==> config.mk <==
export PLATFORM = asap7
export DESIGN_NAME = hazard_scoreboard_flat
export DESIGN_NICKNAME = d
export VERILOG_FILES = /design/src/rtl/hazard_pkg.sv /design/src/rtl/hazard_scoreboard_if.sv /design/src/rtl/mc_scoreboard.sv /design/src/rtl/hazard_scoreboard.sv /design/src/flat_wrapper.sv
export SDC_FILE = /design/constraint.sdc
export NUM_CORES = 1
export LEC_CHECK = 0
export BUFFER_PORTS_ARGS = -buffer_cell BUFx2_ASAP7_75t_R
export CAP_MARGIN = 20
export CORE_MARGIN = 3
export CORE_UTILIZATION = 54
export CORNER = TC
export DETAILED_ROUTE_END_ITERATION = 8
export HOLD_SLACK_MARGIN = 2.0
export PLACE_DENSITY = 0.91
export SYNTH_ARGS = -nofsm -noshare
export SYNTH_HDL_FRONTEND = slang
export SYNTH_SLANG_ARGS = --single-unit
==> constraint.sdc <==
# times in ps, capacitances in fF
create_clock -name clk -period 480 [get_ports clk]
set_clock_uncertainty 5 [all_clocks]
set_input_delay 96 -clock clk [delete_from_list [all_inputs] [get_ports clk]]
set_output_delay 96 -clock clk [all_outputs]
set_load 2 [all_outputs]
==> src/rtl/hazard_pkg.sv <==
// Shared encodings for the hazard unit: forward-select codes, scoreboard
// state enum and the default register-index width.
package hazard_pkg;

  localparam int REG_W_DEF = 5;

  typedef enum logic [1:0] {
    FWD_RF = 2'b00,
    FWD_W  = 2'b01,
    FWD_M  = 2'b10
  } fwdSelT;

  typedef enum logic {
    SB_IDLE = 1'b0,
    SB_BUSY = 1'b1
  } sbStateT;

endpackage

==> src/rtl/hazard_scoreboard_if.sv <==
// Pipeline-side signal bundle for hazard_scoreboard.
// Optional perf-counter outputs appear when HAZARD_PERF_EN is defined.
interface hazard_scoreboard_if #(
  parameter int REG_W = 5,
  parameter int LAT_W = 4
);
  logic [REG_W-1:0] rs_d, rt_d;
  logic             branch_d, mc_op_d;
  logic [REG_W-1:0] rs_e, rt_e;
  logic [REG_W-1:0] wreg_e, wreg_m, wreg_w;
  logic             regwrite_e, regwrite_m, regwrite_w;
  logic             memtoreg_e, memtoreg_m;
  logic             mc_issue_e;
  logic [LAT_W-1:0] mc_lat_e;
  logic [REG_W-1:0] mc_dst_e;

  logic [1:0]       fwd_a_e, fwd_b_e;
  logic             fwd_a_d, fwd_b_d;
  logic             stall_f, stall_d, flush_e;
  logic             mc_busy, mc_wb;
  logic [REG_W-1:0] mc_wb_reg;
`ifdef HAZARD_PERF_EN
  logic [31:0]      stall_cycles, mc_stall_cycles;
`endif

  modport master (
    output rs_d, rt_d, branch_d, mc_op_d, rs_e, rt_e,
           wreg_e, wreg_m, wreg_w, regwrite_e, regwrite_m, regwrite_w,
           memtoreg_e, memtoreg_m, mc_issue_e, mc_lat_e, mc_dst_e,
    input  fwd_a_e, fwd_b_e, fwd_a_d, fwd_b_d, stall_f, stall_d, flush_e,
           mc_busy, mc_wb, mc_wb_reg
`ifdef HAZARD_PERF_EN
           , stall_cycles, mc_stall_cycles
`endif
  );

  modport slave (
    input  rs_d, rt_d, branch_d, mc_op_d, rs_e, rt_e,
           wreg_e, wreg_m, wreg_w, regwrite_e, regwrite_m, regwrite_w,
           memtoreg_e, memtoreg_m, mc_issue_e, mc_lat_e, mc_dst_e,
    output fwd_a_e, fwd_b_e, fwd_a_d, fwd_b_d, stall_f, stall_d, flush_e,
           mc_busy, mc_wb, mc_wb_reg
`ifdef HAZARD_PERF_EN
           , stall_cycles, mc_stall_cycles
`endif
  );
endinterface

==> src/rtl/mc_scoreboard.sv <==
// Scoreboard for the single variable-latency multi-cycle unit.
//
//   state   | meaning
//   SB_IDLE | no multi-cycle op outstanding, accepts an issue
//   SB_BUSY | op in flight; cnt counts down, writeback when cnt==1
module mc_scoreboard
  import hazard_pkg::*;
#(
  parameter int REG_W   = REG_W_DEF,
  parameter int MAX_LAT = 8,
  parameter int LAT_W   = $clog2(MAX_LAT + 1)
) (
  input  logic             clk,
  input  logic             rst_n,
  input  logic             mcIssue,
  input  logic [LAT_W-1:0] mcLat,
  input  logic [REG_W-1:0] mcDstIn,
  output logic             mcBusy,
  output logic             mcWb,
  output logic [REG_W-1:0] mcDst
);

  sbStateT          state, stateNxt;
  logic [LAT_W-1:0] cnt, cntNxt, loadVal;
  logic [REG_W-1:0] dstNxt;

  // Latency 0 still needs one cycle; anything beyond MAX_LAT saturates.
  always_comb begin
    loadVal = mcLat;
    if (mcLat == '0)
      loadVal = LAT_W'(1);
    else if (mcLat > LAT_W'(MAX_LAT))
      loadVal = LAT_W'(MAX_LAT);
  end

  // State, down-counter and destination register.
  always_ff @(posedge clk or negedge rst_n) begin
    if (!rst_n) begin
      state <= SB_IDLE;
      cnt   <= '0;
      mcDst <= '0;
    end else begin
      state <= stateNxt;
      cnt   <= cntNxt;
      mcDst <= dstNxt;
    end
  end

  // Next-state and writeback strobe; an issue while busy is ignored.
  always_comb begin
    stateNxt = state;
    cntNxt   = cnt;
    dstNxt   = mcDst;
    mcWb     = 1'b0;
    case (state)
      SB_IDLE: begin
        if (mcIssue) begin
          stateNxt = SB_BUSY;
          cntNxt   = loadVal;
          dstNxt   = mcDstIn;
        end
      end
      SB_BUSY: begin
        cntNxt = cnt - LAT_W'(1);
        if (cnt == LAT_W'(1)) begin
          mcWb     = 1'b1;
          stateNxt = SB_IDLE;
        end
      end
      default: stateNxt = SB_IDLE;
    endcase
  end

  assign mcBusy = (state == SB_BUSY);

endmodule

==> src/rtl/hazard_scoreboard.sv <==
// Hazard unit: EX and branch forwarding, load-use/branch/multi-cycle stalls.
// Define HAZARD_PERF_EN to add the stall_cycles / mc_stall_cycles counters.
module hazard_scoreboard
  import hazard_pkg::*;
#(
  parameter int REG_W   = REG_W_DEF,
  parameter int MAX_LAT = 8,
  parameter int LAT_W   = $clog2(MAX_LAT + 1)
) (
  input  logic               clk,
  input  logic               rst_n,
  hazard_scoreboard_if.slave hz
);

  logic             mcBusy, mcWb;
  logic [REG_W-1:0] mcDst;
  logic             lwStall, brStall, sbStall, stStall, stall;

  // Register 0 is hard-wired, so it never creates a dependency.
  function automatic logic regHit(input logic [REG_W-1:0] a, input logic [REG_W-1:0] b);
    return (a != '0) && (a == b);
  endfunction

  function automatic logic srcHit(input logic [REG_W-1:0] dst, input logic [REG_W-1:0] s0,
                                  input logic [REG_W-1:0] s1);
    return regHit(dst, s0) || regHit(dst, s1);
  endfunction

  mc_scoreboard #(
    .REG_W  (REG_W),
    .MAX_LAT(MAX_LAT),
    .LAT_W  (LAT_W)
  ) uScoreboard (
    .clk    (clk),
    .rst_n  (rst_n),
    .mcIssue(hz.mc_issue_e),
    .mcLat  (hz.mc_lat_e),
    .mcDstIn(hz.mc_dst_e),
    .mcBusy (mcBusy),
    .mcWb   (mcWb),
    .mcDst  (mcDst)
  );

  // E-stage operand forwarding, M result has priority over W.
  always_comb begin
    hz.fwd_a_e = FWD_RF;
    hz.fwd_b_e = FWD_RF;
    if (hz.regwrite_m && regHit(hz.wreg_m, hz.rs_e))      hz.fwd_a_e = FWD_M;
    else if (hz.regwrite_w && regHit(hz.wreg_w, hz.rs_e)) hz.fwd_a_e = FWD_W;
    if (hz.regwrite_m && regHit(hz.wreg_m, hz.rt_e))      hz.fwd_b_e = FWD_M;
    else if (hz.regwrite_w && regHit(hz.wreg_w, hz.rt_e)) hz.fwd_b_e = FWD_W;
  end

  // Branch-compare forwarding and the four stall sources.
  always_comb begin
    hz.fwd_a_d = hz.branch_d && hz.regwrite_m && regHit(hz.wreg_m, hz.rs_d);
    hz.fwd_b_d = hz.branch_d && hz.regwrite_m && regHit(hz.wreg_m, hz.rt_d);
    lwStall = hz.memtoreg_e && hz.regwrite_e && srcHit(hz.wreg_e, hz.rs_d, hz.rt_d);
    brStall = hz.branch_d &&
              ((hz.regwrite_e && srcHit(hz.wreg_e, hz.rs_d, hz.rt_d)) ||
               (hz.memtoreg_m && srcHit(hz.wreg_m, hz.rs_d, hz.rt_d)));
    sbStall = (mcBusy && srcHit(mcDst, hz.rs_d, hz.rt_d)) ||
              (hz.mc_issue_e && srcHit(hz.mc_dst_e, hz.rs_d, hz.rt_d));
    stStall = hz.mc_op_d && (mcBusy || hz.mc_issue_e);
    stall   = lwStall || brStall || sbStall || stStall;
  end

  assign hz.stall_f   = stall;
  assign hz.stall_d   = stall;
  assign hz.flush_e   = stall;
  assign hz.mc_busy   = mcBusy;
  assign hz.mc_wb     = mcWb;
  assign hz.mc_wb_reg = mcDst;

`ifdef HAZARD_PERF_EN
  logic [31:0] stallCnt, mcStallCnt;

  // Saturating counters of total and multi-cycle-induced stall cycles.
  always_ff @(posedge clk or negedge rst_n) begin
    if (!rst_n) begin
      stallCnt   <= '0;
      mcStallCnt <= '0;
    end else begin
      if (stall && (stallCnt != '1))
        stallCnt <= stallCnt + 32'd1;
      if ((sbStall || stStall) && (mcStallCnt != '1))
        mcStallCnt <= mcStallCnt + 32'd1;
    end
  end

  assign hz.stall_cycles    = stallCnt;
  assign hz.mc_stall_cycles = mcStallCnt;
`endif

endmodule

==> src/flat_wrapper.sv <==
// flat-port wrapper written by rule: the top's interface ports become plain ports
module hazard_scoreboard_flat import hazard_pkg::*;
#(
  parameter int REG_W   = REG_W_DEF,
  parameter int MAX_LAT = 8,
  parameter int LAT_W   = $clog2(MAX_LAT + 1)
)
  (clk, rst_n, hz_rs_d, hz_rt_d, hz_branch_d, hz_mc_op_d, hz_rs_e, hz_rt_e, hz_wreg_e, hz_wreg_m, hz_wreg_w, hz_regwrite_e, hz_regwrite_m, hz_regwrite_w, hz_memtoreg_e, hz_memtoreg_m, hz_mc_issue_e, hz_mc_lat_e, hz_mc_dst_e, hz_fwd_a_e, hz_fwd_b_e, hz_fwd_a_d, hz_fwd_b_d, hz_stall_f, hz_stall_d, hz_flush_e, hz_mc_busy, hz_mc_wb, hz_mc_wb_reg);
  hazard_scoreboard_if #(.REG_W(REG_W), .LAT_W(LAT_W)) hz_i ();
  input  logic clk;
  input  logic rst_n;
  input wire logic [$bits(hz_i.rs_d)-1:0] hz_rs_d;
  input wire logic [$bits(hz_i.rt_d)-1:0] hz_rt_d;
  input wire logic [$bits(hz_i.branch_d)-1:0] hz_branch_d;
  input wire logic [$bits(hz_i.mc_op_d)-1:0] hz_mc_op_d;
  input wire logic [$bits(hz_i.rs_e)-1:0] hz_rs_e;
  input wire logic [$bits(hz_i.rt_e)-1:0] hz_rt_e;
  input wire logic [$bits(hz_i.wreg_e)-1:0] hz_wreg_e;
  input wire logic [$bits(hz_i.wreg_m)-1:0] hz_wreg_m;
  input wire logic [$bits(hz_i.wreg_w)-1:0] hz_wreg_w;
  input wire logic [$bits(hz_i.regwrite_e)-1:0] hz_regwrite_e;
  input wire logic [$bits(hz_i.regwrite_m)-1:0] hz_regwrite_m;
  input wire logic [$bits(hz_i.regwrite_w)-1:0] hz_regwrite_w;
  input wire logic [$bits(hz_i.memtoreg_e)-1:0] hz_memtoreg_e;
  input wire logic [$bits(hz_i.memtoreg_m)-1:0] hz_memtoreg_m;
  input wire logic [$bits(hz_i.mc_issue_e)-1:0] hz_mc_issue_e;
  input wire logic [$bits(hz_i.mc_lat_e)-1:0] hz_mc_lat_e;
  input wire logic [$bits(hz_i.mc_dst_e)-1:0] hz_mc_dst_e;
  output wire logic [$bits(hz_i.fwd_a_e)-1:0] hz_fwd_a_e;
  output wire logic [$bits(hz_i.fwd_b_e)-1:0] hz_fwd_b_e;
  output wire logic [$bits(hz_i.fwd_a_d)-1:0] hz_fwd_a_d;
  output wire logic [$bits(hz_i.fwd_b_d)-1:0] hz_fwd_b_d;
  output wire logic [$bits(hz_i.stall_f)-1:0] hz_stall_f;
  output wire logic [$bits(hz_i.stall_d)-1:0] hz_stall_d;
  output wire logic [$bits(hz_i.flush_e)-1:0] hz_flush_e;
  output wire logic [$bits(hz_i.mc_busy)-1:0] hz_mc_busy;
  output wire logic [$bits(hz_i.mc_wb)-1:0] hz_mc_wb;
  output wire logic [$bits(hz_i.mc_wb_reg)-1:0] hz_mc_wb_reg;
  assign hz_i.rs_d = hz_rs_d;
  assign hz_i.rt_d = hz_rt_d;
  assign hz_i.branch_d = hz_branch_d;
  assign hz_i.mc_op_d = hz_mc_op_d;
  assign hz_i.rs_e = hz_rs_e;
  assign hz_i.rt_e = hz_rt_e;
  assign hz_i.wreg_e = hz_wreg_e;
  assign hz_i.wreg_m = hz_wreg_m;
  assign hz_i.wreg_w = hz_wreg_w;
  assign hz_i.regwrite_e = hz_regwrite_e;
  assign hz_i.regwrite_m = hz_regwrite_m;
  assign hz_i.regwrite_w = hz_regwrite_w;
  assign hz_i.memtoreg_e = hz_memtoreg_e;
  assign hz_i.memtoreg_m = hz_memtoreg_m;
  assign hz_i.mc_issue_e = hz_mc_issue_e;
  assign hz_i.mc_lat_e = hz_mc_lat_e;
  assign hz_i.mc_dst_e = hz_mc_dst_e;
  assign hz_fwd_a_e = hz_i.fwd_a_e;
  assign hz_fwd_b_e = hz_i.fwd_b_e;
  assign hz_fwd_a_d = hz_i.fwd_a_d;
  assign hz_fwd_b_d = hz_i.fwd_b_d;
  assign hz_stall_f = hz_i.stall_f;
  assign hz_stall_d = hz_i.stall_d;
  assign hz_flush_e = hz_i.flush_e;
  assign hz_mc_busy = hz_i.mc_busy;
  assign hz_mc_wb = hz_i.mc_wb;
  assign hz_mc_wb_reg = hz_i.mc_wb_reg;
  hazard_scoreboard #(.REG_W(REG_W), .MAX_LAT(MAX_LAT), .LAT_W(LAT_W)) u_core (.clk(clk), .rst_n(rst_n), .hz(hz_i));
endmodule
==> asap7_excerpts/config.mk <==
# Excerpt of asap7/config.mk
# A value set with ?= is a default, which the design's own settings replace.
export DONT_USE_CELLS          = *x1p*_ASAP7* *xp*_ASAP7*
export DONT_USE_CELLS          += SDF* ICG*
export MIN_ROUTING_LAYER       ?= M2
export MIN_CLK_ROUTING_LAYER   ?= M4
export MAX_ROUTING_LAYER       ?= M7
==> asap7_excerpts/tech.lef <==
# Excerpt of asap7/lef/asap7_tech_1x_201209.lef
LAYER M2
  TYPE ROUTING ;
  DIRECTION HORIZONTAL ;
  WIDTH 0.018 ;
  PITCH 0.045 0.036 ;
END M2
LAYER M3
  TYPE ROUTING ;
  DIRECTION VERTICAL ;
  PITCH 0.036 ;
  WIDTH 0.018 ;
END M3
LAYER M4
  TYPE ROUTING ;
  DIRECTION HORIZONTAL ;
  PITCH 0.048 ;
  WIDTH 0.024 ;
END M4
LAYER M5
  TYPE ROUTING ;
  DIRECTION VERTICAL ;
  PITCH 0.048 ;
  WIDTH 0.024 ;
END M5
LAYER M6
  TYPE ROUTING ;
  DIRECTION HORIZONTAL ;
  PITCH 0.064 ;
  WIDTH 0.032 ;
END M6
LAYER M7
  TYPE ROUTING ;
  DIRECTION VERTICAL ;
  PITCH 0.064 ;
  WIDTH 0.032 ;
  TYPE ROUTING ;
  DIRECTION VERTICAL ;
END M7
# Excerpt of asap7/lef/asap7sc7p5t_28_R_1x_220121a.lef
SITE asap7sc7p5t
  CLASS CORE ;
  SIZE 0.054 BY 0.270 ;
END asap7sc7p5t
==> asap7_excerpts/setRC.tcl <==
# Excerpt of asap7/setRC.tcl
# Resistance in kohm and capacitance in fF, per um of wire. Final timing uses extracted values instead.
set_layer_rc -layer M2 -resistance 4.62311E-02 -capacitance 1.84542E-01
set_layer_rc -layer M3 -resistance 3.63251E-02 -capacitance 1.53955E-01
set_layer_rc -layer M4 -resistance 2.03083E-02 -capacitance 1.89434E-01
set_layer_rc -layer M5 -resistance 1.93005E-02 -capacitance 1.71593E-01
set_layer_rc -layer M6 -resistance 1.18619E-02 -capacitance 1.76146E-01
set_layer_rc -layer M7 -resistance 1.25311E-02 -capacitance 1.47030E-01
set_wire_rc -signal -resistance 3.23151E-02 -capacitance 1.73323E-01
set_wire_rc -clock -resistance 5.13971E-02 -capacitance 1.44549E-01
==> asap7_excerpts/cells.lib <==
/* An excerpt, not the whole library; the values are those that the flow read. Cells: for some kinds
   of gate, the type with the most instances after synthesis of the first run. It also covers part
   of the worst setup path after synthesis of the first run. Delay tables are given for some arcs of
   that path, cut to the rows and columns near its slews and loads. The other tables are samples,
   cut to their first index points. All files have the units and conditions of the first. Everything
   else is left out. */
/* asap7/lib/NLDM/asap7sc7p5t_INVBUF_RVT_TT_nldm_220122.lib.gz */
library (asap7sc7p5t_INVBUF_RVT_TT_nldm_211120) {
  delay_model : table_lookup;
  capacitive_load_unit (1,ff);
  leakage_power_unit : "1pW";
  time_unit : "1ps";
  voltage_unit : "1V";
  nom_temperature : 25;
  nom_voltage : 0.7;
  operating_conditions (PVT_0P7V_25C) {
    process : 1;
    temperature : 25;
    voltage : 0.7;
  }
  lu_table_template (delay_template_7x7_x1) {
    variable_1 : input_net_transition;
    variable_2 : total_output_net_capacitance;
  }
  cell (BUFx2_ASAP7_75t_R) {
    area : 0.0729;
    pin (Y) {
      direction : output;
      function : "A";
      max_capacitance : 92.16;
      timing () {
        related_pin : "A";
        timing_sense : positive_unate;
        timing_type : combinational;
        cell_fall (delay_template_7x7_x1) {
          index_1 ("20, 40");
          index_2 ("1.44, 2.88");
          values ( \
            "23.8343, 26.8191", \
            "30.2713, 33.4216" \
          );
        }
      }
    }
    pin (A) {
      direction : input;
      capacitance : 0.534279;
    }
  }
  cell (INVx1_ASAP7_75t_R) {
    area : 0.04374;
    leakage_power () {
      value : 51.1588;
    }
    pin (Y) {
      direction : output;
      function : "!A";
      max_capacitance : 46.08;
    }
    pin (A) {
      direction : input;
      capacitance : 0.619928;
    }
  }
}
/* asap7/lib/NLDM/asap7sc7p5t_OA_RVT_TT_nldm_211120.lib.gz */
library (asap7sc7p5t_OA_RVT_TT_nldm_211120) {
  lu_table_template (delay_template_7x7_x1) {
    variable_1 : input_net_transition;
    variable_2 : total_output_net_capacitance;
  }
  cell (OA21x2_ASAP7_75t_R) {
    area : 0.10206;
    pin (Y) {
      direction : output;
      function : "(A1 * B) + (A2 * B)";
      max_capacitance : 92.16;
      timing () {
        related_pin : "A2";
        timing_sense : positive_unate;
        timing_type : combinational;
        cell_fall (delay_template_7x7_x1) {
          index_1 ("5, 10, 20");
          index_2 ("1.44, 2.88");
          values ( \
            "23.7496, 27.2029", \
            "25.1128, 28.5773", \
            "28.2634, 31.7266" \
          );
        }
      }
    }
    pin (A1) {
      direction : input;
      capacitance : 0.554684;
    }
    pin (A2) {
      direction : input;
      capacitance : 0.584891;
    }
    pin (B) {
      direction : input;
      capacitance : 0.572654;
    }
  }
}
/* asap7/lib/NLDM/asap7sc7p5t_SIMPLE_RVT_TT_nldm_211120.lib.gz */
library (asap7sc7p5t_SIMPLE_RVT_TT_nldm_211120) {
  lu_table_template (delay_template_7x7_x1) {
    variable_1 : input_net_transition;
    variable_2 : total_output_net_capacitance;
  }
  power_lut_template (power_template_7x7_x1) {
    variable_1 : input_transition_time;
    variable_2 : total_output_net_capacitance;
  }
  cell (AND3x1_ASAP7_75t_R) {
    area : 0.08748;
    leakage_power () {
      value : 100.76;
    }
    pin (Y) {
      direction : output;
      function : "(A * B * C)";
      max_capacitance : 46.08;
      timing () {
        related_pin : "C";
        timing_sense : positive_unate;
        timing_type : combinational;
        cell_fall (delay_template_7x7_x1) {
          index_1 ("5, 10, 20");
          index_2 ("0.72, 1.44");
          values ( \
            "15.2217, 17.9227", \
            "17.0598, 19.7513", \
            "20.4921, 23.1757" \
          );
        }
      }
    }
    pin (A) {
      direction : input;
      capacitance : 0.589755;
    }
    pin (B) {
      direction : input;
      capacitance : 0.553015;
    }
    pin (C) {
      direction : input;
      capacitance : 0.55229;
    }
  }
  cell (OR4x1_ASAP7_75t_R) {
    area : 0.10206;
    pin (Y) {
      direction : output;
      function : "(A) + (B) + (C) + (D)";
      max_capacitance : 46.08;
      timing () {
        related_pin : "D";
        timing_sense : positive_unate;
        timing_type : combinational;
        cell_fall (delay_template_7x7_x1) {
          index_1 ("5, 10");
          index_2 ("1.44, 2.88, 5.76");
          values ( \
            "40.7448, 47.3437, 58.3922", \
            "41.7428, 48.3407, 59.393" \
          );
        }
      }
    }
    pin (A) {
      direction : input;
      capacitance : 0.596175;
    }
    pin (B) {
      direction : input;
      capacitance : 0.551855;
    }
    pin (C) {
      direction : input;
      capacitance : 0.547777;
    }
    pin (D) {
      direction : input;
      capacitance : 0.567232;
    }
  }
  cell (OR5x1_ASAP7_75t_R) {
    area : 0.11664;
    pin (Y) {
      direction : output;
      function : "(A) + (B) + (C) + (D) + (E)";
      max_capacitance : 46.08;
      timing () {
        related_pin : "E";
        timing_sense : positive_unate;
        timing_type : combinational;
        cell_fall (delay_template_7x7_x1) {
          index_1 ("5, 10, 20");
          index_2 ("1.44, 2.88, 5.76");
          values ( \
            "49.9858, 57.2298, 69.0952", \
            "51.051, 58.3369, 70.1981", \
            "52.9409, 60.2208, 72.0801" \
          );
        }
      }
    }
    pin (A) {
      direction : input;
      capacitance : 0.516661;
    }
    pin (B) {
      direction : input;
      capacitance : 0.469667;
    }
    pin (C) {
      direction : input;
      capacitance : 0.468006;
    }
    pin (D) {
      direction : input;
      capacitance : 0.468636;
    }
    pin (E) {
      direction : input;
      capacitance : 0.505944;
    }
  }
  cell (XNOR2x2_ASAP7_75t_R) {
    area : 0.16038;
    leakage_power () {
      value : 236.537;
    }
    pin (Y) {
      direction : output;
      function : "(A * B) + (!A * !B)";
      max_capacitance : 92.16;
      internal_power () {
        related_pin : "B";
        when : "!A";
        rise_power (power_template_7x7_x1) {
          index_1 ("5, 10");
          index_2 ("1.44, 2.88");
          values ( \
            "0.489691, 0.497529", \
            "0.485732, 0.493245" \
          );
        }
      }
    }
    pin (A) {
      direction : input;
      capacitance : 0.972655;
    }
    pin (B) {
      direction : input;
      capacitance : 0.940348;
    }
  }
}
==> The excerpt's cells in the synthesized netlist of the first run <==
{ "synth_cell_usage": {"columns": ["cell_type", "count", "area_um2"], "rows": [
  ["XNOR2x2", 60, 9.623],
  ["AND3x1", 14, 1.225],
  ["INVx1", 14, 0.612],
  ["OR5x1", 5, 0.583],
  ["OA21x2", 5, 0.510],
  ["BUFx2", 5, 0.364],
  ["OR4x1", 3, 0.306],
  ["types not in the excerpt (14)", 52, 8.063],
  ["all cells", 158, 21.287]
]} }

==> Cell delays on the worst setup path before layout of the first run <==
Ideal clock, no wire load.
{ "synth_launch": {"path_kind": "input-to-output", "port_arrival_ps": 96.0} }
{ "synth_arcs": {"columns": ["cell_type", "pins", "edge_in_out", "in_slew_ps", "fanout", "output_load_fF", "arc_delay_ps", "t_out_ps"], "rows": [
  ["OR5x1", "E->Y", "fall->fall", 0.0, 4, 2.27, 53.1, 149.1],
  ["AND4x1", "A->Y", "fall->fall", 27.4, 1, 0.54, 20.3, 169.4],
  ["AND3x1", "C->Y", "fall->fall", 7.6, 2, 1.12, 17.7, 187.0],
  ["OA21x2", "A2->Y", "fall->fall", 10.9, 1, 0.58, 23.3, 210.4],
  ["OA21x2", "A2->Y", "fall->fall", 8.5, 1, 0.57, 22.6, 233.0],
  ["OR4x1", "D->Y", "fall->fall", 8.4, 3, 3.07, 48.8, 281.7],
  ["BUFx2", "A->Y", "fall->fall", 29.9, 1, 2.00, 28.2, 310.0]
]} }
{ "synth_path_end": {"t_arrival_ps": 310.0, "required_ps": 379.0, "setup_slack_ps": 69.0} }

==> flow_metrics.env, run 1 <==
export IMPL_coreArea_um2=36.89
export IMPL_drv_slew=0
export IMPL_status="complete, no violations"
export IMPL_synth_comb_area_leader="XOR/XNOR gates"
export IMPL_ys_ff_latch=10
export IMPL_wirelength_um=635
export IMPL_antenna_cells=0
export IMPL_endpoint_kind="output pin"
export IMPL_p_per_area_nw_per_um2=7273
export IMPL_cts_max_level=1
export IMPL_dieArea_um2=150.7
export IMPL_syn_area_per_cell_um2=0.1347
export IMPL_ys_warn_count=1
export IMPL_yosys_area_share_simple_pct=20.48
export IMPL_synth_compound_area_share_pct=11.71
export IMPL_power_mw=0.2044
export IMPL_gp_congestion=0.5346
export IMPL_fillers=195
export IMPL_clk_latency_ps=40
export IMPL_r2r_slack_ps=256
export IMPL_clockBufferDepth=2
export IMPL_grt_pass1_vias=1789
export IMPL_synth_area_leader_cell="XNOR2x2"
export IMPL_die_height_um=12.28
export IMPL_portBuffers=69
export IMPL_ant_nets=0
export IMPL_firstDrtPassIters=2
export IMPL_synth_area_um2=21.29
export IMPL_cts_sinks=10
export IMPL_grt_pass1_wl_um=929
export IMPL_tightest_slew_ps=57.70
export IMPL_required_ps=379
export IMPL_max_freq_ghz=2.252
export IMPL_min_period_over_period_pct=92.51
export IMPL_synth_xor_area_share_pct=45.21
export IMPL_grt_max_degree=18
export IMPL_ir_worst_vdd_v=0.002422
export IMPL_whs_ps=44.98
export IMPL_setup_tns_ps=0
export IMPL_cts_hold_buf=0
export IMPL_setup_viol=0
export IMPL_clk_pin_slew_worst_paths_ps=21
export IMPL_drt_initial_drc_count=42
export IMPL_max_cap_violations=0
export IMPL_start_util_pct=57.71
export IMPL_synthDistinctLibCells=21
export IMPL_row_count=22
export IMPL_min_period_ps=444.0
export IMPL_vias_per_cell=6.446
export IMPL_max_slew_margin_rel_pct=81.97
export IMPL_postCtsSetupRepairBufs=0
export IMPL_hold_viol=0
export IMPL_die_w_um=12.28
export IMPL_ys_flop_type="DFFASRHQNx1"
export IMPL_netlist_top_cells_area="XNOR2x2 45%, DFFASRHQNx1 18%, AND3x1 5.8%, AND5x1 5.5%, AO21x1 4.5%"
export IMPL_min_path_type="in2async"
export IMPL_ctsResizeCount=0
export IMPL_worst_setup_path_type="in2out"
export IMPL_cts_buffers=3
export IMPL_seq_area_frac_synth_pct=17.81
export IMPL_async_reset_ff_share_pct=100.0
export IMPL_wl_per_cell_um=2.268
export IMPL_syn2layout_area_growth_pct=32.05
export IMPL_arrival_ps=343
export IMPL_start_kind="input pin"
export IMPL_cts_tree="built"
export IMPL_cts_root_buf="BUFx2"
export IMPL_drive_above_1_share_pct=61.44
export IMPL_vias=1805
export IMPL_rsz0062_at_grt="false"
export IMPL_ios=70
export IMPL_final_nets=291
export IMPL_synth_top_area_share_pct=45.21
export IMPL_grt_ovfl_total=0
export IMPL_track_usage_pct=4.989
export IMPL_dpl_hpwl_um=574.2
export IMPL_netlist_instances=158
export IMPL_drc=0
export IMPL_worstPathMaxFanout=5
export IMPL_synth_fa_ha_area_share_pct=0
export IMPL_p_leak_nw=20.96
power breakdown:
| part | switching [mW] | internal (mW) | total (mW) | leakage, nW |
|---|---|---|---|---|
| Combinational | 0.0515 | 0.0736 | 0.125 | 18.8 |
| Clock | 0.00877 | 0.0133 | 0.0221 | 0.443 |
| Sequential | 0.0152 | 0.0420 | 0.0573 | 1.76 |
cell families (layout without fill, tap and decap cells):
kind of cell,after synthesis,count (layout)
other,1,10
AND/OR/NAND/NOR,44,44
flip-flops,10,10
AO/OA/AOI/OAI,24,24
XOR/XNOR,60,60
buffers and inverters,19,88
layer usage:
layer | GRT usage, % | vias to the layer above | wire (µm)
M1 | - | 703 | -
M2 | 8.985 | 941 | 206
M3 | 8.039 | 124 | 241
M4 | 3.647 | 37 | 102
M5 | 4.382 | 0 | 84
M6 | 0 | 0 | 0
M7 | 0 | - | 0
state kept, by name (all words and copies together), names as in the netlist:
register	flops
u_core.uScoreboard.mcDst	5
u_core.uScoreboard.cnt	4
u_core.uScoreboard.mcBusy	1
critical path, stage by stage:
cell and delay, ps:
BUFx2 24, OR5x1 60, AND4x1 22, AND3x1 19, OA21x2 24, OA21x2 24, OR4x1 44, BUFx2 27
through the flow:
step | worst slack, ps | utilization, % | area, µm² | instances
after floorplan | 69.04 | - | 21.68 | 167
after global placement | 40.82 | 75.14 | 27.72 | 276
after detailed placement | 34.55 | 75.14 | 27.72 | 276
after CTS | 34.13 | 76.21 | 28.11 | 280
after global routing | 27.73 | 76.21 | 28.11 | 280
final | 35.96 | 76.21 | 28.11 | 280
final timing paths:
path | from | endpoint | cells after the start
worst min-delay path | rst_n | u_core.uScoreboard.cnt[3]$_DFFE_PN0P_ | 1
min in group clk | u_core.uScoreboard.cnt[3]$_DFFE_PN0P_ | u_core.uScoreboard.cnt[3]$_DFFE_PN0P_ | 2
worst max register to register | u_core.uScoreboard.mcBusy$_DFF_PN0_ | u_core.uScoreboard.cnt[0]$_DFFE_PN0P_ | 5
worst max-delay path | hz_wreg_m[1] | hz_flush_e | 8
max in group asynchronous | rst_n | u_core.uScoreboard.mcDst[2]$_DFFE_PN0P_ | 1
worst min register to register | u_core.uScoreboard.cnt[3]$_DFFE_PN0P_ | u_core.uScoreboard.cnt[3]$_DFFE_PN0P_ | 2
cell usage after synthesis, types with 2 or more instances:
cell type	n
AND3x1	14
AND4x1	2
AND5x1	10
AO21x1	11
BUFx2	5
DFFASRHQNx1	10
INVx1	14
NAND2x1	4
NOR2x1	2
OA211x2	4
OA21x2	5
OR3x1	3
OR4x1	3
OR5x1	5
XNOR2x2	60
placed cells by master, fill, tap and decap left out, drive strengths merged:
cell,Yosys,routed
AND2,1,1
AND3,14,14
AND4,2,2
AND5,10,10
AO21,11,11
AO33,1,1
AOI21,1,1
AOI211,1,1
BUF,5,74
DFFASRHQN,10,10
INV,14,14
NAND2,4,4
NOR2,2,2
OA21,5,5
OA211,4,4
OAI21,1,1
OR3,3,3
OR4,3,3
OR5,5,5
TIEHI,1,10
XNOR2,60,60
cell type report:
class / instances / area, µm² / share of cell area (%)
tie cells: 10 / 0.4374 / 1.556
inverters: 14 / 0.6124 / 2.178
flip-flops and latches: 10 / 3.791 / 13.49
well taps: 44 / 1.283 / 4.564
repair buffers: 70 / 5.118 / 18.21
clock buffers: 4 / 0.3937 / 1.400
multi-input cells: 128 / 16.48 / 58.61
Note: power is estimated with default switching activity, not from simulation.
==> inputs of run 2 (changes only) <==
- BUFFER_PORTS_ARGS: -buffer_cell BUFx2_ASAP7_75t_R -> not set
- CORE_UTILIZATION: 54 -> 55
- DONT_BUFFER_PORTS: not set -> 1
- PLACE_DENSITY: 0.91 -> 0.76
==> run 2 against run 1 <==
Compared with the run above: count of clock-buffer cells in the layout fell by 1; total power fell by 16%; register-to-register slack got worse by 5 ps; non-clock buffer count fell by 69; maximum frequency rose by 10%; clock power fell by 36%; largest cell class unchanged; flip-flop and latch count did not move; via count fell by 14%.
==> flow_metrics.env, run 2 (synthesized netlist as in run 1, its figures left out) <==
export IMPL_row_count=22
export IMPL_worstPathMaxFanout=5
export IMPL_place_ws_ps=74.92
export IMPL_grt_pass1_wl_um=888
export IMPL_p_leak_nw=15.50
export IMPL_drt_initial_drc_count=37
export IMPL_required_ps=379
export IMPL_fillers=187
export IMPL_drv_slew=0
export IMPL_cts_buffers=3
export IMPL_die_w_um=12.22
export IMPL_post_route_util_pct=62.64
export IMPL_ios=70
export IMPL_r2r_start="u_core.uScoreboard.mcBusy$_DFF_PN0_"
export IMPL_cts_root_buf="BUFx2"
export IMPL_r2r_slack_ps=251
export IMPL_vias_per_cell=7.424
export IMPL_worst_setup_path_type="in2out"
export IMPL_die_height_um=12.22
export IMPL_drc=0
export IMPL_coreArea_um2=36.57
export IMPL_clk_latency_ps=39
export IMPL_antenna_cells=0
export IMPL_r2r_end="u_core.uScoreboard.cnt[0]$_DFFE_PN0P_"
export IMPL_drive_above_1_share_pct=45.18
export IMPL_grt_pass1_vias=1560
export IMPL_ant_nets=0
export IMPL_gp_congestion=0.5092
export IMPL_min_period_ps=403.3
export IMPL_cts_sinks=10
export IMPL_clk_pin_slew_worst_paths_ps=19
export IMPL_rsz0062_at_grt="false"
export IMPL_syn2layout_area_growth_pct=7.602
export IMPL_ir_worst_vdd_v=0.003401
export IMPL_endpoint_kind="output pin"
export IMPL_vias=1559
export IMPL_max_slew_margin_rel_pct=80.92
export IMPL_final_cell_count_no_fill=210
export IMPL_reg2reg_depth=5
export IMPL_largest_reg_flops=5
export IMPL_hold_viol=0
export IMPL_grt_max_degree=18
export IMPL_power_mw=0.1727
export IMPL_portBuffers=0
export IMPL_status="complete, no violations"
export IMPL_startpoint="hz_wreg_m[4]"
export IMPL_dp_cells=207
export IMPL_p_per_area_nw_per_um2=7539
export IMPL_firstDrtPassIters=4
export IMPL_layout_commonest_cell="XNOR2x2"
export IMPL_ctsResizeCount=0
export IMPL_final_setup_worst_slack_ps=76.65
export IMPL_postCtsSetupRepairBufs=0
export IMPL_track_usage_pct=4.878
export IMPL_start_kind="input pin"
export IMPL_wl_per_cell_um=2.948
export IMPL_crit_path_end="hz_stall_f"
export IMPL_cts_tree="built"
export IMPL_max_cap_violations=0
export IMPL_regMostFlops="u_core.uScoreboard.mcDst"
export IMPL_arrival_ps=302
export IMPL_grt_ovfl_total=0
export IMPL_tightest_slew_ps=61.04
export IMPL_wirelength_um=619
export IMPL_dpl_hpwl_um=553.7
export IMPL_dieArea_um2=149.4
export IMPL_start_util_pct=58.21
export IMPL_final_cell_mix="60 x XNOR2x2, 14 x INVx1, 14 x AND3x1"
export IMPL_clockBufferDepth=2
export IMPL_max_freq_ghz=2.479
export IMPL_setup_tns_ps=0
export IMPL_cts_hold_buf=0
export IMPL_final_nets=222
export IMPL_min_path_type="in2async"
export IMPL_setup_viol=0
export IMPL_min_period_over_period_pct=84.03
export IMPL_cts_max_level=1
## run 2: cell types whose count changed in the layout (fill, tap and decap cells not counted), sizes merged
cell  change
BUF      -70
## run 2: stage by stage
stage	hold WS (ps)	area [µm²]
6_report	24.86	22.91
5_1_grt	22.55	22.91
4_1_cts	24.64	22.91
3_5_place_dp	70.17	22.69
3_3_place_gp	70.17	22.69
2_1_floorplan	67.80	21.68
## run 2: routing by layer
layer	GRT usage (%)	vias up	wire length, µm
M1	-	564	-
M2	7.460	777	154
M3	7.741	167	230
M4	4.862	51	130
M5	4.676	0	103
M6	0	0	0
M7	0	-	0
## run 2: worst min-delay path by stage
stage,to,slack [ps]
2_1_floorplan,u_core.uScoreboard.cnt[3]$_DFFE_PN0P_,68
3_3_place_gp,u_core.uScoreboard.cnt[3]$_DFFE_PN0P_,70
3_5_place_dp,u_core.uScoreboard.cnt[1]$_DFFE_PN0P_,70
4_1_cts,u_core.uScoreboard.cnt[0]$_DFFE_PN0P_,25
5_1_grt,u_core.uScoreboard.cnt[0]$_DFFE_PN0P_,23
6_report,u_core.uScoreboard.cnt[0]$_DFFE_PN0P_,25
## run 2: final cells by class
class                           instances  area (µm²)  share of cell area [%]
Clock buffer                            3      0.2187                  0.9548
Inverter                               14      0.6124                   2.673
Multi-Input combinational cell        128       16.48                   71.93
Sequential cell                        10       3.791                   16.55
Tap cell                               44       1.283                   5.602
Tie cell                               10      0.4374                   1.910
Timing Repair Buffer                    1     0.08748                  0.3819
## run 2: power by group
part | switching (mW) | total (mW) | leakage [nW] | internal, mW
Sequential | 0.0153 | 0.0575 | 1.76 | 0.0421
Clock | 0.00779 | 0.0142 | 0.205 | 0.00643
Combinational | 0.0405 | 0.101 | 13.5 | 0.0604
Total | 0.0637 | 0.173 | 15.5 | 0.109
## run 2: worst max-delay path, cell delays in order
cell and delay [ps]:
OR5x1 56, AND4x1 22, AND3x1 19, OA21x2 24, OA21x2 23, OR4x1 61
==> inputs of run 3 (changes only) <==
- PLACE_DENSITY: 0.76 -> 0.79
- clock period: 480 -> 365 ps (I/O delays scaled with it)
==> run 3 against run 2 <==
Compared with the run above: wire length decreased by 1.1%; sequential power increased by 32%; sequential share of layout area decreased by 0.17 points; via count increased by 1.8%; count of clock-buffer cells in the layout unchanged; critical endpoint unchanged.
==> flow_metrics.env, run 3 (synthesized netlist as in run 1, its figures left out) <==
export IMPL_tightest_slew_ps=56.60
export IMPL_drive_above_1_share_pct=46.15
export IMPL_power_mw=0.2271
export IMPL_crit_buf_inv=0
export IMPL_track_usage_pct=4.671
export IMPL_start_kind="input pin"
export IMPL_path_cells="OR5x1 > AND4x1 > AND3x1 > OA21x2 > OA21x2 > OR4x1"
export IMPL_wirelength_um=612
export IMPL_max_freq_ghz=2.813
export IMPL_fillers=196
export IMPL_p_leak_nw=15.83
export IMPL_clk_pin_slew_worst_paths_ps=19
export IMPL_clk_latency_ps=39
export IMPL_p_per_area_nw_per_um2=9815
export IMPL_final_setup_worst_slack_ps=9.532
export IMPL_place_ws_ps=7.840
export IMPL_cts_max_level=1
export IMPL_cts_hold_buf=1
export IMPL_critPathSlowestCell="OR4x1"
export IMPL_crit_family="simple AND/OR/NAND/NOR gates"
export IMPL_drv_slew=0
export IMPL_largest_reg_flops=5
export IMPL_min_period_over_period_pct=97.39
export IMPL_ant_nets=0
export IMPL_dieArea_um2=149.4
export IMPL_regMostFlops="u_core.uScoreboard.mcDst"
export IMPL_final_cell_mix="60 x XNOR2x2, 14 x INVx1, 14 x AND3x1"
export IMPL_cpPeakStageDelay_ps=62
export IMPL_cts_sinks=10
export IMPL_ir_worst_vdd_v=0.003090
export IMPL_grt_ovfl_total=0
export IMPL_min_path_type="in2async"
export IMPL_row_count=22
export IMPL_syn2layout_area_growth_pct=8.698
export IMPL_grt_pass1_wl_um=854
export IMPL_cts_root_buf="BUFx2"
export IMPL_grt_max_degree=16
export IMPL_clockBufferDepth=2
export IMPL_rsz0062_at_grt="false"
export IMPL_ctsResizeCount=0
export IMPL_vias_per_cell=7.451
export IMPL_design_area_um2=23.14
export IMPL_status="complete, no violations"
export IMPL_multi_input_area_um2=16.48
export IMPL_wl_per_cell_um=2.873
export IMPL_portBuffers=0
export IMPL_worstPathMaxFanout=5
export IMPL_antenna_cells=0
export IMPL_arrival_ps=277
export IMPL_grt_pass1_vias=1495
export IMPL_final_nets=225
export IMPL_gp_congestion=0.5477
export IMPL_start_util_pct=58.21
export IMPL_cts_buffers=3
export IMPL_vias=1587
export IMPL_ios=70
export IMPL_die_height_um=12.22
export IMPL_cp_common_cell="OA21x2"
export IMPL_drc=0
export IMPL_setup_viol=0
export IMPL_drt_initial_drc_count=51
export IMPL_firstDrtPassIters=3
export IMPL_ff_latch_area_um2=3.791
export IMPL_hold_viol=0
export IMPL_max_slew_margin_rel_pct=82.31
export IMPL_die_w_um=12.22
export IMPL_layout_commonest_cell="XNOR2x2"
export IMPL_required_ps=287
export IMPL_worst_setup_path_type="in2out"
export IMPL_dpl_cell_area_um2=22.77
export IMPL_postCtsSetupRepairBufs=0
export IMPL_endpoint_kind="output pin"
export IMPL_dpl_hpwl_um=550.5
export IMPL_min_period_ps=355.5
export IMPL_coreArea_um2=36.57
export IMPL_cts_tree="built"
export IMPL_max_cap_violations=0
export IMPL_setup_tns_ps=0
run 3: worst reg2reg max path, stage by stage, from the launching register on:
cell and delay [ps]:
DFFASRHQNx1 72, BUFx3 40, INVx1 34, OR3x1 34
OA211x2 37, INVx1 9
run 3: per-layer routing:
metal / up-vias / global-route usage, % / wire [µm]
M7: - / 0 / 0
M6: 0 / 0 / 0
M5: 0 / 3.703 / 78
M4: 40 / 5.287 / 150
M3: 170 / 6.912 / 210
M2: 807 / 7.817 / 173
M1: 570 / - / -
run 3: cell type report:
class | instances | share of cell area, %
clock buffers | 3 | 0.9452
inverters | 14 | 2.646
multi-input cells | 128 | 71.20
flip-flops and latches | 10 | 16.38
well taps | 44 | 5.545
tie cells | 10 | 1.890
repair buffers | 4 | 1.386
run 3: power by group:
part	switching (mW)	internal, mW
clock network	0.0102	0.00846
registers	0.0207	0.0554
logic	0.0525	0.0798
run 3: worst paths after layout:
check / slack, ps / startpoint / cells past startpoint / to
min reg2reg: 72 / u_core.uScoreboard.cnt[3]$_DFFE_PN0P_ / 2 / u_core.uScoreboard.cnt[3]$_DFFE_PN0P_
max in group asynchronous: 320 / rst_n / 1 / u_core.uScoreboard.mcDst[0]$_DFFE_PN0P_
min: 19 / rst_n / 1 / u_core.uScoreboard.cnt[3]$_DFFE_PN0P_
max: 10 / hz_wreg_m[4] / 6 / hz_stall_f
max reg2reg: 120 / u_core.uScoreboard.mcBusy$_DFF_PN0_ / 5 / u_core.uScoreboard.cnt[0]$_DFFE_PN0P_
min in group clk: 33 / hz_mc_issue_e / 2 / u_core.uScoreboard.mcBusy$_DFF_PN0_
run 3: per-stage QoR:
| stage | util [%] | hold slack, ps | std cells |
|---|---|---|---|
| 2_1_floorplan | - | 46.84 | 167 |
| 3_3_place_gp | 62.28 | 47.17 | 208 |
| 3_5_place_dp | 62.28 | 47.14 | 208 |
| 4_1_cts | 63.08 | 3.446 | 212 |
| 5_1_grt | 63.28 | 16.42 | 213 |
| 6_report | 63.28 | 19.35 | 213 |
